$ cat src/rtl/adder_pkg.sv
// Shared types and helpers for the bit-serial adder controller.
package adder_pkg;

  // Controller state, 2-bit encoding.
  typedef enum logic [1:0] {
    IDLE = 2'd0,
    RUN  = 2'd1,
    DONE = 2'd2
  } state_t;

  // Width of a counter able to hold the values 0..w; stays >= 1 bit when w == 1.
  function automatic int cnt_w(input int w);
    return $clog2(w + 32'sd1);
  endfunction

endpackage

$ cat src/rtl/fa_cell.sv
// Combinational 1-bit full adder, the shared arithmetic resource.
module fa_cell (
  input  logic a,
  input  logic b,
  input  logic cin,
  output logic sum,
  output logic cout
);

  assign sum  = a ^ b ^ cin;
  assign cout = (a & b) | (cin & (a ^ b));

endmodule

$ cat src/rtl/serial_adder_ctrl.sv
// Bit-serial adder controller: runs one full-adder cell over WIDTH cycles
// to form {cout,sum} = a + b + cin behind a start/busy/done handshake.
module serial_adder_ctrl
  import adder_pkg::*;
#(
  parameter int WIDTH = 8
) (
  input  logic             clk,
  input  logic             rst,
  input  logic             start,
  input  logic [WIDTH-1:0] a,
  input  logic [WIDTH-1:0] b,
  input  logic             cin,
  output logic             busy,
  output logic             done,
  output logic [WIDTH-1:0] sum,
  output logic             cout
);

  localparam int            CW       = cnt_w(WIDTH);
  localparam logic [CW-1:0] CNT_LAST = CW'(WIDTH - 1);
  localparam logic [CW-1:0] CNT_ONE  = CW'(1);

  state_t           r_state;
  state_t           w_next_state;
  logic [WIDTH-1:0] r_a_sh;
  logic [WIDTH-1:0] r_b_sh;
  logic [WIDTH-1:0] r_sum_sh;
  logic [WIDTH-1:0] r_sum;
  logic             r_carry;
  logic             r_cout;
  logic             r_busy;
  logic             r_done;
  logic [CW-1:0]    r_cnt;

  logic             w_fa_sum;
  logic             w_fa_cout;
  logic [WIDTH:0]   w_sum_ext;
  logic [WIDTH-1:0] w_sum_next;
  logic             w_last;

  fa_cell u_fa (
    .a    (r_a_sh[0]),
    .b    (r_b_sh[0]),
    .cin  (r_carry),
    .sum  (w_fa_sum),
    .cout (w_fa_cout)
  );

  // New sum bit enters at the MSB, so after WIDTH steps bit 0 of the
  // operands has landed in bit 0 of the result.
  assign w_sum_ext  = {w_fa_sum, r_sum_sh};
  assign w_sum_next = WIDTH'(w_sum_ext >> 1);
  assign w_last     = (r_cnt == CNT_LAST);

  // Next-state logic: start only matters in IDLE; DONE always lasts one cycle.
  always_comb begin
    w_next_state = r_state;
    case (r_state)
      IDLE: begin
        if (start) begin
          w_next_state = RUN;
        end else begin
          w_next_state = IDLE;
        end
      end
      RUN: begin
        if (w_last) begin
          w_next_state = DONE;
        end else begin
          w_next_state = RUN;
        end
      end
      DONE:    w_next_state = IDLE;
      default: w_next_state = IDLE;
    endcase
  end

  // State register with synchronous reset taking priority over start.
  always_ff @(posedge clk) begin
    if (rst) begin
      r_state <= IDLE;
    end else begin
      r_state <= w_next_state;
    end
  end

  // Operand capture, serial shifting and result publication on the final step.
  always_ff @(posedge clk) begin
    if (rst) begin
      r_a_sh   <= '0;
      r_b_sh   <= '0;
      r_sum_sh <= '0;
      r_carry  <= 1'b0;
      r_cnt    <= '0;
      r_sum    <= '0;
      r_cout   <= 1'b0;
    end else begin
      case (r_state)
        IDLE: begin
          if (start) begin
            r_a_sh  <= a;
            r_b_sh  <= b;
            r_carry <= cin;
            r_cnt   <= '0;
          end
        end
        RUN: begin
          r_a_sh   <= r_a_sh >> 1;
          r_b_sh   <= r_b_sh >> 1;
          r_sum_sh <= w_sum_next;
          r_carry  <= w_fa_cout;
          r_cnt    <= r_cnt + CNT_ONE;
          if (w_last) begin
            r_sum  <= w_sum_next;
            r_cout <= w_fa_cout;
          end
        end
        default: begin
        end
      endcase
    end
  end

  // Handshake flags registered from the next state so they align with it.
  always_ff @(posedge clk) begin
    if (rst) begin
      r_busy <= 1'b0;
      r_done <= 1'b0;
    end else begin
      r_busy <= (w_next_state != IDLE);
      r_done <= (w_next_state == DONE);
    end
  end

  assign busy = r_busy;
  assign done = r_done;
  assign sum  = r_sum;
  assign cout = r_cout;

endmodule

$ cat config.mk
export PLATFORM = ihp-sg13g2
export DESIGN_NAME = serial_adder_ctrl
export DESIGN_NICKNAME = d
export VERILOG_FILES = /design/src/rtl/adder_pkg.sv /design/src/rtl/fa_cell.sv /design/src/rtl/serial_adder_ctrl.sv
export SDC_FILE = /design/constraint.sdc
export NUM_CORES = 1
export LEC_CHECK = 0
export ABC_AREA = 1
export BUFFER_PORTS_ARGS = -buffer_cell sg13g2_buf_4
export CAP_MARGIN = 15
export CORE_ASPECT_RATIO = 1.25
export CORE_MARGIN = 25
export CORE_UTILIZATION = 50
export DETAILED_ROUTE_END_ITERATION = 10
export GPL_ROUTABILITY_DRIVEN = 0
export PLACE_DENSITY = 0.73
export SLEW_MARGIN = 0
export SYNTH_ARGS = -nofsm -noshare
export SYNTH_HDL_FRONTEND = slang
export SYNTH_HIERARCHICAL = 1
export SYNTH_SLANG_ARGS = --single-unit
$ cat constraint.sdc
create_clock -name clk -period 1.55 [get_ports clk]
set_input_delay 0.31 -clock clk [delete_from_list [all_inputs] [get_ports clk]]
set_output_delay 0.31 -clock clk [all_outputs]
set_load 0.05 [all_outputs]
$ cat ihp-sg13g2_excerpts/config.mk
# Some lines of ihp-sg13g2/config.mk
# A value set with ?= is a default, which the design's own settings replace.
export DONT_USE_CELLS += \
sg13g2_lgcp_1 \
sg13g2_sighold \
sg13g2_slgcp_1 \
sg13g2_dfrbp_2
export IO_PLACER_V ?= Metal2
export IO_PLACER_H ?= Metal3
export MIN_ROUTING_LAYER    ?= Metal2
export MAX_ROUTING_LAYER    ?= Metal5
$ cat ihp-sg13g2_excerpts/tech.lef
# Some lines of ihp-sg13g2/lef/sg13g2_tech.lef
LAYER Metal2
  TYPE ROUTING ;
  DIRECTION VERTICAL ;
  PITCH 0.48 ;
  WIDTH 0.20 ;
END Metal2
LAYER Metal3
  TYPE ROUTING ;
  DIRECTION HORIZONTAL ;
  PITCH 0.42 ;
  WIDTH 0.20 ;
END Metal3
LAYER Metal4
  TYPE ROUTING ;
  DIRECTION VERTICAL ;
  PITCH 0.48 ;
  WIDTH 0.20 ;
END Metal4
LAYER Metal5
  TYPE ROUTING ;
  DIRECTION HORIZONTAL ;
  PITCH 0.42 ;
  WIDTH 0.20 ;
END Metal5
# Some lines of ihp-sg13g2/lef/sg13g2_stdcell.lef
SITE CoreSite
  CLASS CORE ;
  SIZE 0.48 BY 3.78 ;
END CoreSite
$ cat ihp-sg13g2_excerpts/setRC.tcl
# Some lines of ihp-sg13g2/setRC.tcl
# kohm/um and pF/um, for estimates until the routed wires are extracted.
set_layer_rc -layer Metal2 -resistance 2.53519E-03 -capacitance 1.69121E-04
set_layer_rc -layer Metal3 -resistance 1.54329E-03 -capacitance 1.82832E-04
set_layer_rc -layer Metal4 -resistance 6.31424E-04 -capacitance 1.66454E-04
set_layer_rc -layer Metal5 -resistance 6.84051E-04 -capacitance 8.57431E-05
set_wire_rc -signal -resistance 2.07259E-03 -capacitance 1.73072E-04
set_wire_rc -clock -resistance 2.48603E-03 -capacitance 1.44812E-04
$ cat ihp-sg13g2_excerpts/cells.lib
/* Parts of the Liberty data used for synthesis and timing (excerpt, values as in the source). It
   holds, for a selection of cell families, the type with the most instances after synthesis of run
   1. Some cells of the worst setup path after synthesis of run 1 are included. Delay tables are
   given for some arcs of that path, cut to the rows and columns near its slews and loads. Of an
   arc's conditions, only those that set its delay on the path are kept. Everything else is left
   out. */
/* ihp-sg13g2/lib/sg13g2_stdcell_typ_1p20V_25C.lib */
library (sg13g2_stdcell_typ_1p20V_25C) {
  delay_model : table_lookup;
  capacitive_load_unit (1,pf);
  leakage_power_unit : "1pW";
  time_unit : "1ns";
  voltage_unit : "1V";
  input_threshold_pct_fall : 50;
  input_threshold_pct_rise : 50;
  nom_temperature : 25;
  nom_voltage : 1.2;
  output_threshold_pct_fall : 50;
  output_threshold_pct_rise : 50;
  slew_lower_threshold_pct_fall : 20;
  slew_lower_threshold_pct_rise : 20;
  slew_upper_threshold_pct_fall : 80;
  slew_upper_threshold_pct_rise : 80;
  operating_conditions (sg13g2_stdcell_typ_1p20V_25C) {
    process : 1;
    temperature : 25;
    voltage : 1.2;
  }
  lu_table_template (TIMING_DELAY_7x7ds1) {
    variable_1 : input_net_transition;
    variable_2 : total_output_net_capacitance;
  }
  cell (sg13g2_a21oi_1) {
    area : 9.072;
    cell_leakage_power : 114.477;
    pin (Y) {
      direction : "output";
      function : "!((A1*A2)+B1)";
      timing () {
        related_pin : "B1";
        timing_sense : negative_unate;
        timing_type : combinational;
        when : "(A1 * !A2)";
        cell_rise (TIMING_DELAY_7x7ds1) {
          index_1 ("0.0186, 0.0966");
          index_2 ("0.001, 0.0234, 0.039");
          values ( \
            "0.0442518, 0.177882, 0.26846", \
            "0.0714742, 0.213119, 0.303945" \
          );
        }
      }
    }
    pin (A1) {
      direction : "input";
      capacitance : 0.00301392;
      rise_capacitance : 0.00298592;
      fall_capacitance : 0.00304192;
    }
    pin (A2) {
      direction : "input";
      capacitance : 0.00304949;
      rise_capacitance : 0.00309582;
      fall_capacitance : 0.00300316;
    }
    pin (B1) {
      direction : "input";
      capacitance : 0.00287829;
      rise_capacitance : 0.0029488;
      fall_capacitance : 0.00280779;
    }
  }
  cell (sg13g2_buf_8) {
    area : 23.5872;
    pin (X) {
      direction : "output";
      function : "A";
      timing () {
        related_pin : "A";
        timing_sense : positive_unate;
        timing_type : combinational;
        cell_fall (TIMING_DELAY_7x7ds1) {
          index_1 ("0.0186, 0.0966");
          index_2 ("0.001, 0.1872, 0.312");
          values ( \
            "0.0630408, 0.128584, 0.164302", \
            "0.100198, 0.166951, 0.202729" \
          );
        }
      }
    }
    pin (A) {
      direction : "input";
      capacitance : 0.00856578;
      rise_capacitance : 0.00870885;
      fall_capacitance : 0.00842272;
    }
  }
  cell (sg13g2_dfrbpq_1) {
    area : 48.9888;
    cell_leakage_power : 510.516;
    pin (Q) {
      direction : "output";
      function : "IQ";
      timing () {
        related_pin : "CLK";
        timing_sense : non_unate;
        timing_type : rising_edge;
        cell_rise (TIMING_DELAY_7x7ds1) {
          index_1 ("0.0186, 0.0966, 0.174");
          index_2 ("0.039, 0.0648, 0.108, 0.18");
          values ( \
            "0.264872, 0.336742, 0.456284, 0.655461", \
            "0.303134, 0.374646, 0.494267, 0.693571", \
            "0.328671, 0.400172, 0.519756, 0.718981" \
          );
        }
      }
    }
    pin (CLK) {
      direction : "input";
      capacitance : 0.00276968;
      rise_capacitance : 0.00296935;
      fall_capacitance : 0.00253673;
    }
    pin (D) {
      direction : "input";
      capacitance : 0.00141962;
      rise_capacitance : 0.00140953;
      fall_capacitance : 0.00142972;
    }
    pin (RESET_B) {
      direction : "input";
      capacitance : 0.00508666;
      rise_capacitance : 0.00509659;
      fall_capacitance : 0.00507838;
    }
    ff (IQ,IQN) {
      clear : "RESET_B'";
      clocked_on : "CLK";
      next_state : "D";
    }
  }
  cell (sg13g2_inv_4) {
    area : 10.8864;
    pin (Y) {
      direction : "output";
      function : "!(A)";
      timing () {
        related_pin : "A";
        timing_sense : negative_unate;
        timing_type : combinational;
        cell_fall (TIMING_DELAY_7x7ds1) {
          index_1 ("0.0966, 0.174, 0.3294");
          index_2 ("0.001, 0.0936, 0.156");
          values ( \
            "0.0319803, 0.117677, 0.155566", \
            "0.0399339, 0.151627, 0.196367", \
            "0.0498548, 0.202455, 0.260076" \
          );
        }
      }
    }
    pin (A) {
      direction : "input";
      capacitance : 0.0112211;
      rise_capacitance : 0.0114223;
      fall_capacitance : 0.0110198;
    }
  }
  cell (sg13g2_nand2_1) {
    area : 7.2576;
    cell_leakage_power : 81.2456;
    pin (Y) {
      direction : "output";
      function : "!(A*B)";
      timing () {
        related_pin : "A";
        timing_sense : negative_unate;
        timing_type : combinational;
        cell_fall (TIMING_DELAY_7x7ds1) {
          index_1 ("0.0186, 0.0966");
          index_2 ("0.001, 0.0234, 0.039");
          values ( \
            "0.0301493, 0.124142, 0.187883", \
            "0.0529312, 0.165599, 0.230177" \
          );
        }
      }
    }
    pin (A) {
      direction : "input";
      capacitance : 0.00288593;
      rise_capacitance : 0.00292764;
      fall_capacitance : 0.00284422;
    }
    pin (B) {
      direction : "input";
      capacitance : 0.00297812;
      rise_capacitance : 0.00309603;
      fall_capacitance : 0.0028602;
    }
  }
  cell (sg13g2_nand2_2) {
    area : 10.8864;
    pin (Y) {
      direction : "output";
      function : "!(A*B)";
      timing () {
        related_pin : "B";
        timing_sense : negative_unate;
        timing_type : combinational;
        cell_fall (TIMING_DELAY_7x7ds1) {
          index_1 ("0.0186, 0.0966");
          index_2 ("0.001, 0.0468");
          values ( \
            "0.0335398, 0.133185", \
            "0.0573555, 0.170153" \
          );
        }
      }
    }
    pin (A) {
      direction : "input";
      capacitance : 0.00559162;
      rise_capacitance : 0.00568422;
      fall_capacitance : 0.00549903;
    }
    pin (B) {
      direction : "input";
      capacitance : 0.00571313;
      rise_capacitance : 0.00595231;
      fall_capacitance : 0.00547395;
    }
  }
  cell (sg13g2_o21ai_1) {
    area : 9.072;
    cell_leakage_power : 126.64;
    pin (Y) {
      direction : "output";
      function : "!((A1+A2)*B1)";
    }
    pin (A1) {
      direction : "input";
      capacitance : 0.00337155;
      rise_capacitance : 0.00346418;
      fall_capacitance : 0.00327892;
    }
    pin (A2) {
      direction : "input";
      capacitance : 0.0033406;
      rise_capacitance : 0.00352754;
      fall_capacitance : 0.00315366;
    }
    pin (B1) {
      direction : "input";
      capacitance : 0.00320963;
      rise_capacitance : 0.00329962;
      fall_capacitance : 0.00311964;
    }
  }
}
# After elaboration in Yosys (flattened, before gate mapping)
# Cells that the tools add are included.
# W data, S select, Z words.
# word_totals
register_bits,42
input_bits,20
output_inout_bits,11
elab_cells,36
# op_classes
n_addsub,1
n_eq_ne,4
muxes,11
bitwise_logic,5
n_reduce_logical,5
# ops
operator,n
$pmux W8 S2,2
$mux W8,2
$pmux W4 S2,1
$add A4 B1 Y4 const B,1
$eq A4 B3 Y1 const B,1
$mux W4,1
$pmux W2 S2,1
$reduce_and A2 Y1,2
$reduce_bool A2 Y1,2
$and A1 B1 Y1,2
$eq A2 B1 Y1 const B,1
$eq A2 B2 Y1 const B,1
$logic_not A2 Y1,1
$mux W1,2
$mux W2,1
$ne A2 B2 Y1 const B,1
$pmux W1 S2,1
$xor A1 B1 Y1,2
$or A1 B1 Y1,1

# Logic depth before layout (Yosys ltp)
# Gate-level depths: netlist of run 1.
# depth
ltp_word,4
depth_mapped,7
mapped_depth_nobuf,6

# Hierarchy
# Netlist of run 1, hierarchy kept.
# by_module_without_submodules
module,n_inst,cells_per_inst,area_per_inst_um2
serial_adder_ctrl,1,213,3503.6
fa_cell,1,11,88.9

# Least setup slack after synthesis of run 1
# OpenSTA, ideal clock, no wires.
# synth_path
kind,flip-flop to flip-flop
from,register done (netlist name)
to,register r_cnt[2]
setup_ns,0.123
arrival_time_ns,0.818
required_time_ns,1.427
slack_ns,0.610
stages_incl_launch_ff,8
period_less_slack_ns,0.940
cell_sequence,dfrbpq_1 > inv_4 > nand2_2 > nand2_2 > buf_8 > nand2_1 > nand2_1 > a21oi_1
# synth_lines
item,line,source
end signal: assignment,serial_adder_ctrl.sv:113,r_cnt <= r_cnt + CNT_ONE;
end: declaration,serial_adder_ctrl.sv:34,logic [CW-1:0] r_cnt;

# Worst setup path in the final report of run 1
# layout_path
from,register r_state[0]
to,register r_sum[3] (netlist: sum[3])
# layout_between
elab_chain_cells,2
# layout_rtl
item,line,source
start: declaration,serial_adder_ctrl.sv:24,state_t r_state;
start signal: assignment,serial_adder_ctrl.sv:84,r_state <= w_next_state;
$eq A2 B1 Y1,serial_adder_ctrl.sv:99,case (r_state)
$reduce_and A2 Y1 (no line),--,
end signal: assignment,serial_adder_ctrl.sv:115,r_sum <= w_sum_next;
end: declaration,serial_adder_ctrl.sv:29,logic [WIDTH-1:0] r_sum;
# No other way between the ends.
# A chain may end at the register's enable or synchronous reset.

# The excerpt's cells in the synthesized netlist of run 1
# synth_cells_by_type
cell_type,n,total_area_um2
nand2_1,41,297.6
dfrbpq_1,40,1959.6
o21ai_1,30,272.2
a21oi_1,27,244.9
nand2_2,5,54.4
buf_8,3,70.8
inv_4,1,10.9
other types (15),77,682.2
total,224,3592.5

# Slew, load and delay along the worst setup path after synthesis of run 1
# OpenSTA, ideal clock, no wires.
# synth_path_start
kind,flip-flop to flip-flop
launch_clock_arrival_ns,0.0000
# synth_arcs
cell_type,pins,edges,in_slew_ns,load_pF,arc_delay_ns,t_out_ns
dfrbpq_1,CLK to Q,rise to rise,0.0000,0.0672,0.3343,0.3343
inv_4,A to Y,rise to fall,0.2786,0.0115,0.0623,0.3966
nand2_2,A to Y,fall to rise,0.0496,0.0377,0.0886,0.4852
nand2_2,B to Y,rise to fall,0.0890,0.0168,0.0936,0.5788
buf_8,A to X,fall to fall,0.0697,0.0312,0.0982,0.6770
nand2_1,B to Y,fall to rise,0.0288,0.0058,0.0441,0.7212
nand2_1,A to Y,rise to fall,0.0388,0.0028,0.0440,0.7652
a21oi_1,B1 to Y,fall to rise,0.0351,0.0014,0.0525,0.8177
# synth_capture
arrival_time_ns,0.8177
required_time_ns,1.4272
slack_ns,0.6096

==> flow_summary_export.csv, run 1 <==
group,metric,value,unit
run_status,status,"completed",
die,core,0.00684,mm²
grt,grt-ovfl-total,0,
setup_path,endpoint_kind,"flop",
timing,slew_viol_final,0,
grt,first_global_vias,1753,
finish,drive_gt1_share,15.9,%
clocking,cts_setup_buffers,0,
setup_path,reg2regPathDepth,6,
pwr,power_per_cell_area,471,mW/mm²
clocking,cts_tree,"done",
timing,drv_fanout,0,
clocking,clock_path_buffers,2,
clocking,hold_buffers,0,
setup_path,required,1650,ps
die,dieArea,0.0182,mm²
setup_path,setup.worst_path.start_class,"flop",
die,taps,0,
setup_path,cp.arrival,1190,ps
finish,area_growth,22.6,%
synth,ys_types,22,
routing,metal2_length,3290,µm
routing,vias,1592,
grt,grt_antenna_before_repair,0,
placed_design,place_ws,444,ps
synth,synth_top_cell_by_area,"dfrbpq_1",
timing,whs,269,ps
clocking,cts_sinks,40,
clocking,worstSkewPairLatency,220,ps
pwr,p_leak,166,nW
placed_design,io_buffers,30,
die,die_h,145,µm
timing,rsz0062_at_grt,"false",
routing,wl_metal3,2550,µm
timing,setup_viol_count_final,0,
grt,grt_pass1_wl,10000,µm
routing,first_pass_iters,4,
setup_path,path_class,"reg2reg",
timing,maxSlewHeadroom,91.1,%
routing,routed_wl,5900,µm
hold_path,hold_depth,3,
timing,setup_tns,0,ps
timing,worst_pin_slew,224,ps
die,start_util,52.5,%
die,core.rowCount,24,
timing,fin_skew,5.01,ps
synth,ys_seq_area_share,54.5,%
clocking,cts_resized,0,
clocking,cts_buffers,9,
die,io_pins,31,
timing,max_freq,917,MHz
finish,nets,330,
clocking,h-tree-depth,3,
setup_path,crit_fanout,8,
routing,vias_per_cell,5.17,
synth,ys_warn_count,4,
pwr,report.power.total,0.00208,W
timing,min_period_over_period,70.4,%
finish,finalInstanceArea,0.00441,mm²
hold_path,hold_class,"in2reg",
routing,wire_per_inst,19.2,µm
timing,fin_ws,459,ps
die,die_w,126,µm
routing,wl_metal4,57,µm
placed_design,hpwl,4690,µm
synth,ys_ff_latch,40,
synth,synth_area,0.00359,mm²
clocking,clk_pin_slew,40,ps
timing,final-hold-violation-count,0,
synth,syn_inst,224,
finish,diodes,0,
grt,grt.total_usage,4.86,%
routing,drc,0,
placed_design,placed_area,0.00427,mm²
timing,period_needed,1090,ps
synth,synth_top_cell_area_share,54.5,%
synth,synthTopCellsByArea,"dfrbpq_1 (55%), nand2_1 (8.3%), o21ai_1 (7.6%)",
routing,drtIter0Drc,144,
pwr,ir_worst_vdd,2860,µV
synth,avgSynthCellArea,16.0,µm²
routing,postRouteAntennaNets,0,
run,maxCapViolations,0,
clocking,root_buffer,"buf_4",
grt,grt_max_degree,9,
[state kept, by name, indices dropped and copies added, names as in the netlist]
register,count
sum,8
r_sum_sh,7
r_a_sh,8
r_state,1
cout,1
r_cnt,4
r_carry,1
busy,1
done,1
r_b_sh,8
[routing by layer]
metal / vias up / global-route usage [%] / part of all wire [%]
Metal5: - / 0 / 0
Metal4: 0 / 0 / 0.97
Metal3: 11 / 7.54 / 43
Metal2: 682 / 12.4 / 56
Metal1: 899 / - / -
[per-stage QoR]
step	std cells	utilization [%]
finish	308	64.4
floorplan	263	-
global placement	299	62.5
detailed placement	299	62.5
CTS	308	64.4
global route	308	64.4
[power breakdown]
part	total, W	internal (W)	switching (W)
Clock	0.000431	0.000213	0.000219
Combinational	0.000166	0.0000696	0.0000967
Sequential	0.00148	0.00146	0.0000210
[area by class of cell]
type | instances | area [µm²]
fillers | 394 | 2430
flip-flops and latches | 40 | 1960
multi-input cells | 153 | 1350
repair buffers | 51 | 590
tie cells | 40 | 290
clock buffers | 9 | 131
inverters | 15 | 88.9
[Yosys cell counts]
cell,count
buf_2,6
inv_1,13
inv_2,1
o21ai_1,30
xnor2_1,1
dfrbpq_1,40
tiehi,1
nand2_1,41
nand2b_1,13
inv_4,1
buf_4,3
nand4_1,8
nand3_1,12
nor3_2,1
buf_1,3
nor2b_1,10
nor2_1,3
nor3_1,1
buf_8,3
nand2_2,5
nor2_2,1
a21oi_1,27
[path summary, 6_finish.rpt]
path	startpoint	endpoint	slack (ps)
worst min-delay path	b[7]	r_b_sh[7]	270
worst max-delay path	r_state[0]	sum[3]	460
worst min register to register	r_b_sh[3]	r_b_sh[2]	300
worst max register to register	r_state[0]	sum[3]	460
[logic make-up after synthesis]
family | synth area share, %
simple gates | 22.7
other cells | 0.202
xor+xnor | 0.404
compound gates | 14.4
flops | 54.5
buf+inv | 7.78
[cells in the final DEF (no fill, tap or decap)]
| master | instances |
|---|---|
| nor2_2 | 1 |
| nand3_1 | 12 |
| nor3_1 | 1 |
| a21oi_1 | 27 |
| inv_1 | 13 |
| inv_2 | 1 |
| nand2b_1 | 13 |
| nor3_2 | 1 |
| nand2_2 | 5 |
| nor2_1 | 3 |
| nand2_1 | 41 |
| buf_2 | 1 |
| o21ai_1 | 30 |
| xnor2_1 | 1 |
| nor2b_1 | 10 |
| buf_1 | 20 |
| tiehi | 40 |
| dfrbpq_1 | 40 |
| nand4_1 | 8 |
| buf_4 | 39 |
| inv_4 | 1 |
[worst max-delay path, cell delays in order, from the launching register on]
cell and delay (ps):
dfrbpq_1 210, inv_1 50, nor2_2 140, buf_1 180
buf_1 180, nand4_1 150, nand2_1 50
No activity file was read; power rests on OpenSTA's default activity.
==> inputs of run 2 (changes only) <==
==> constraint.sdc (replaced) <==
create_clock -name clk -period 1.1 [get_ports clk]
set_input_delay 0.22 -clock clk [delete_from_list [all_inputs] [get_ports clk]]
set_output_delay 0.22 -clock clk [all_outputs]
set_load 0.05 [all_outputs]
==> run 2 against run 1 <==
  * Sequential power grew 41%
  * Sequential cell count stayed put
  * Worst setup slack lost 320 ps
  * Die area unchanged
  * Critical path type unchanged
  * Highest routed layer unchanged
==> flow_summary_export.csv, run 2 (same netlist as run 1, synthesis figures left out) <==
group,metric,value,unit
pwr,p_leak,168,nW
finish,layout_commonest_cell,"nand2_1",
routing,first_pass_iters,4,
setup_path,endpoint_kind,"flop",
timing,drv_fanout,0,
clocking,hold_buffers,0,
timing,max_freq,1040,MHz
clocking,cts_setup_buffers,0,
clocking,cts_sinks,40,
routing,wire_per_inst,18.9,µm
setup_path,cpMaxStageDelayCell,"dfrbpq_1",
timing,period_needed,965,ps
routing,routed_wl,5900,µm
timing,rsz0062_at_grt,"false",
clocking,cts_tree,"done",
run_status,status,"completed",
setup_path,setup.worst_path.start_class,"flop",
timing,min_period_over_period,87.7,%
setup_path,cp.arrival,1060,ps
die,die_h,145,µm
pwr,report.power.total,0.00293,W
pwr,ir_worst_vdd,5240,µV
die,dieArea,0.0182,mm²
setup_path,crit_fanout,8,
grt,grt.total_usage,4.79,%
setup_path,required,1200,ps
routing,vias,1574,
timing,worst_pin_slew,221,ps
placed_design,hpwl,4630,µm
grt,grt_pass1_wl,9840,µm
pwr,comb_power_share,8.2,%
clocking,clock_path_buffers,2,
die,io_pins,31,
clocking,root_buffer,"buf_4",
pwr,switchingPower,0.000479,W
die,die_w,126,µm
finish,diodes,0,
routing,drtIter0Drc,109,
clocking,clk_pin_slew,40,ps
pwr,p_seq_share,71.0,%
pwr,power_per_cell_area,660,mW/mm²
routing,vias_per_cell,5.04,
clocking,h-tree-depth,3,
grt,grt_antenna_before_repair,0,
die,core.rowCount,24,
timing,slew_viol_final,0,
setup_path,cpLargestDelayFamily,"buffers and inverters",
timing,setup_tns,0,ps
clocking,worstSkewPairLatency,230,ps
clocking,cts_buffers,9,
setup_path,crit_chain,"inv_4 > nand2_1 > buf_1 > buf_2 > nand3_1 > a21oi_1",
clocking,cts_resized,0,
finish,drive_gt1_share,17.0,%
die,start_util,52.5,%
timing,final-hold-violation-count,0,
routing,drc,0,
grt,grt_max_degree,9,
grt,first_global_vias,1726,
placed_design,io_buffers,30,
run,maxCapViolations,0,
setup_path,path_class,"reg2reg",
timing,setup_viol_count_final,0,
pwr,power_frac_clock,20.9,%
hold_path,hold_class,"in2reg",
finish,area_growth,23.6,%
setup_path,path_buf_inv,3,
pwr,sw_frac_of_total,16.3,%
setup_path,cp_slowest_stage_delay,240,ps
timing,whs,177,ps
finish,layout_common_cells,"nand2_1 (41), dfrbpq_1 (40), tiehi (40), buf_4 (39), o21ai_1 (30)",
pwr,intPower,0.00245,W
die,taps,0,
die,core,0.00684,mm²
grt,grt-ovfl-total,0,
timing,maxSlewHeadroom,91.2,%
routing,postRouteAntennaNets,0,
finish,nets,334,
timing,fin_skew,2.81,ps
## run 2: layer usage
layer	global-route usage, %	wire length (µm)	up-vias
Metal2	11.7	3320	650
Metal3	7.81	2520	14
Metal4	0	62	0
Metal5	0	0	-
Metal1	-	-	910
## run 2: worst paths after layout
check	start	end	slack, ps	depth (start not counted)
hold / removal	b[7]	r_b_sh[7]	180	3
setup / recovery	done	r_a_sh[7]	130	6
hold reg to reg	r_b_sh[3]	r_b_sh[2]	300	2
setup reg to reg	done	r_a_sh[7]	130	6
## run 2: power by group through the flow
stage	sequential (W)	clock (W)	combinational, W
2_1_floorplan	0.00210	0	0.000168
3_3_place_gp	0.00210	0	0.000235
3_5_place_dp	0.00211	0	0.000238
4_1_cts	0.00208	0.000631	0.000239
5_1_grt	0.00209	0.000684	0.000273
6_report	0.00208	0.000612	0.000239
## run 2: per-stage QoR
stage / instance area (µm²) / instances / worst slack (ps) / utilization [%]
global placement: 4310 / 303 / 150 / 63.1
CTS: 4440 / 312 / 124 / 65.0
detailed placement: 4310 / 303 / 138 / 63.1
finish: 4440 / 312 / 135 / 65.0
global route: 4440 / 312 / 19.4 / 65.0
floorplan: 3880 / 263 / 160 / -
## run 2: final cells by class
class                      instances  area (µm²)
fill                             372        2400
sequential                        40        1960
multi-input combinational        153        1350
timing repair buffer              55         626
tie                               40         290
clock buffer                       9         131
inverter                          15        88.9
## run 2: worst reg2reg max path, delay by kind of cell (launching register included)
family,cells,stage delay [ps]
flops,1,240
compound gates,1,80
simple gates,2,160
buf+inv,3,370
==> inputs of run 3 (changes only) <==
--- a/config.mk
+++ b/config.mk
@@ -11,6 +11,7 @@
 export CORE_ASPECT_RATIO = 1.25
 export CORE_MARGIN = 25
 export CORE_UTILIZATION = 50
+export CTS_BUF_LIST = sg13g2_buf_16
 export DETAILED_ROUTE_END_ITERATION = 10
 export GPL_ROUTABILITY_DRIVEN = 0
 export PLACE_DENSITY = 0.73
==> run 3 against run 2 <==
  * Worst hold slack gained 74 ps
  * Clock power grew to 2.7 times the previous value
  * Sequential cell count did not move
  * Maximum frequency down 0.16%
  * Register-to-register slack about the same
  * Global-route usage is 0.19 points higher
  * Sequential share of layout area shrank 2.6 points
  * Worst setup slack got worse by 1.5 ps
  * Cell area up 6.2%
  * Largest cell class unchanged
==> flow_summary_export.csv, run 3 (same netlist as run 1, synthesis figures left out) <==
group,metric,value,unit
grt,grt.total_usage,4.98,%
setup_path,r2r_end,"r_a_sh[7]",
grt,grt_pass1_wl,10200,µm
setup_path,reg2regPathDepth,6,
pwr,intPower,0.00335,W
die,dieArea,0.0182,mm²
setup_path,cp.arrival,990,ps
timing,rsz0062_at_grt,"false",
clocking,root_buffer,"buf_16",
timing,setup_tns,0,ps
setup_path,rrSetupSlack,130,ps
setup_path,required,1130,ps
setup_path,rr_startpoint,"done",
die,die_w,126,µm
routing,postRouteAntennaNets,0,
finish,layout_common_cells,"nand2_1 (41), dfrbpq_1 (40), tiehi (40), o21ai_1 (30), buf_4 (30)",
routing,routed_wl,6110,µm
timing,drv_fanout,0,
hold_path,hold_depth,3,
pwr,ir_worst_vdd,5280,µV
clocking,cts_tree,"done",
timing,max_freq,1030,MHz
finish,fill_cells,345,
clocking,worstSkewPairLatency,160,ps
routing,first_pass_iters,4,
die,core.rowCount,24,
hold_path,holdPathEnd,"r_b_sh[7]",
finish,drive_gt1_share,17.0,%
pwr,switchingPower,0.000616,W
finish,area_growth,31.4,%
routing,drc,0,
run_status,status,"completed",
timing,min_period_over_period,87.9,%
routing,vias_per_cell,5.09,
hold_path,hold_class,"in2reg",
finish,layout_commonest_cell,"nand2_1",
timing,whs,250,ps
setup_path,setup.worst_path.start_class,"flop",
finish,multiInputGateArea,0.00135,mm²
finish,nets,334,
pwr,p_seq_share,52.7,%
clocking,cts_setup_buffers,0,
timing,worst_pin_slew,218,ps
timing,final-hold-violation-count,0,
placed_design,io_buffers,30,
die,io_pins,31,
hold_path,worstHoldStart,"b[7]",
die,start_util,52.5,%
grt,grt_max_degree,9,
pwr,sw_frac_of_total,15.5,%
clocking,clk_pin_slew,20,ps
setup_path,path_class,"reg2reg",
finish,diodes,0,
routing,drtIter0Drc,141,
setup_path,crit_fanout,8,
timing,fin_skew,7.07,ps
timing,period_needed,967,ps
pwr,power_frac_clock,41.2,%
routing,vias,1589,
grt,grt-ovfl-total,0,
setup_path,endpoint_kind,"flop",
clocking,h-tree-depth,3,
grt,first_global_vias,1752,
routing,wire_per_inst,19.6,µm
pwr,power_per_cell_area,840,mW/mm²
timing,slew_viol_final,0,
die,taps,0,
clocking,hold_buffers,0,
pwr,p_leak,161,nW
timing,setup_viol_count_final,0,
grt,grt_antenna_before_repair,0,
die,die_h,145,µm
placed_design,hpwl,4630,µm
run,maxCapViolations,0,
clocking,cts_buffers,9,
clocking,clock_path_buffers,2,
clocking,cts_sinks,40,
finish,regArea,0.00196,mm²
clocking,cts_resized,0,
die,core,0.00684,mm²
timing,maxSlewHeadroom,91.3,%
pwr,comb_power_share,6.1,%
==> run 3: changes by cell type in the layout (fill, tap and decap cells not counted) <==
cell	change
buf_4	-9
buf_16	+9
==> run 3: worst max-delay path, stage by stage, from the launching register on <==
cell and delay, ps:
dfrbpq_1 220, inv_4 50, nand2_1 60, buf_1 170, buf_2 160, nand3_1 100, a21oi_1 80
==> run 3: layout make-up <==
type                       count  area share, %
clock buffer                   9           8.65
inverter                      15           1.88
multi-input combinational    153           28.5
sequential                    40           41.5
tie                           40           6.15
timing repair buffer          55           13.3
==> run 3: worst max-delay path by stage <==
stage               startpoint         to  slack, ps  cells past startpoint
global placement         start  r_a_sh[0]        150                      5
detailed placement        done  r_a_sh[7]        140                      6
global route              done  r_a_sh[0]         20                      7
CTS                       done  r_a_sh[7]        130                      6
floorplan                 done   r_cnt[2]        160                      7
finish                    done  r_a_sh[7]        130                      6
==> run 3: metrics by stage <==
step / total power (W) / setup slack (ps) / cell area [µm²] / std cells / utilization (%)
4_1_cts: 0.00399 / 126 / 4720 / 312 / 69.0
2_1_floorplan: 0.00227 / 160 / 3880 / 263 / -
5_1_grt: 0.00409 / 22.5 / 4720 / 312 / 69.0
3_3_place_gp: 0.00234 / 150 / 4310 / 303 / 63.1
3_5_place_dp: 0.00234 / 138 / 4310 / 303 / 63.1
6_report: 0.00397 / 133 / 4720 / 312 / 69.0
==> run 3: per-layer routing <==
metal   part of all wire (%)  GRT usage (%)  wire (µm)
Metal2                    58           12.9       3520
Metal3                    41           7.56       2500
Metal4                   1.4              0         86
Metal5                 0.082              0          5
==> run 3: power groups by stage <==
stage               registers [W]  clock network [W]  logic, W
floorplan                 0.00210                  0  0.000168
global placement          0.00210                  0  0.000235
detailed placement        0.00211                  0  0.000238
CTS                       0.00209            0.00166  0.000241
global route              0.00210            0.00172  0.000276
finish                    0.00209            0.00163  0.000241
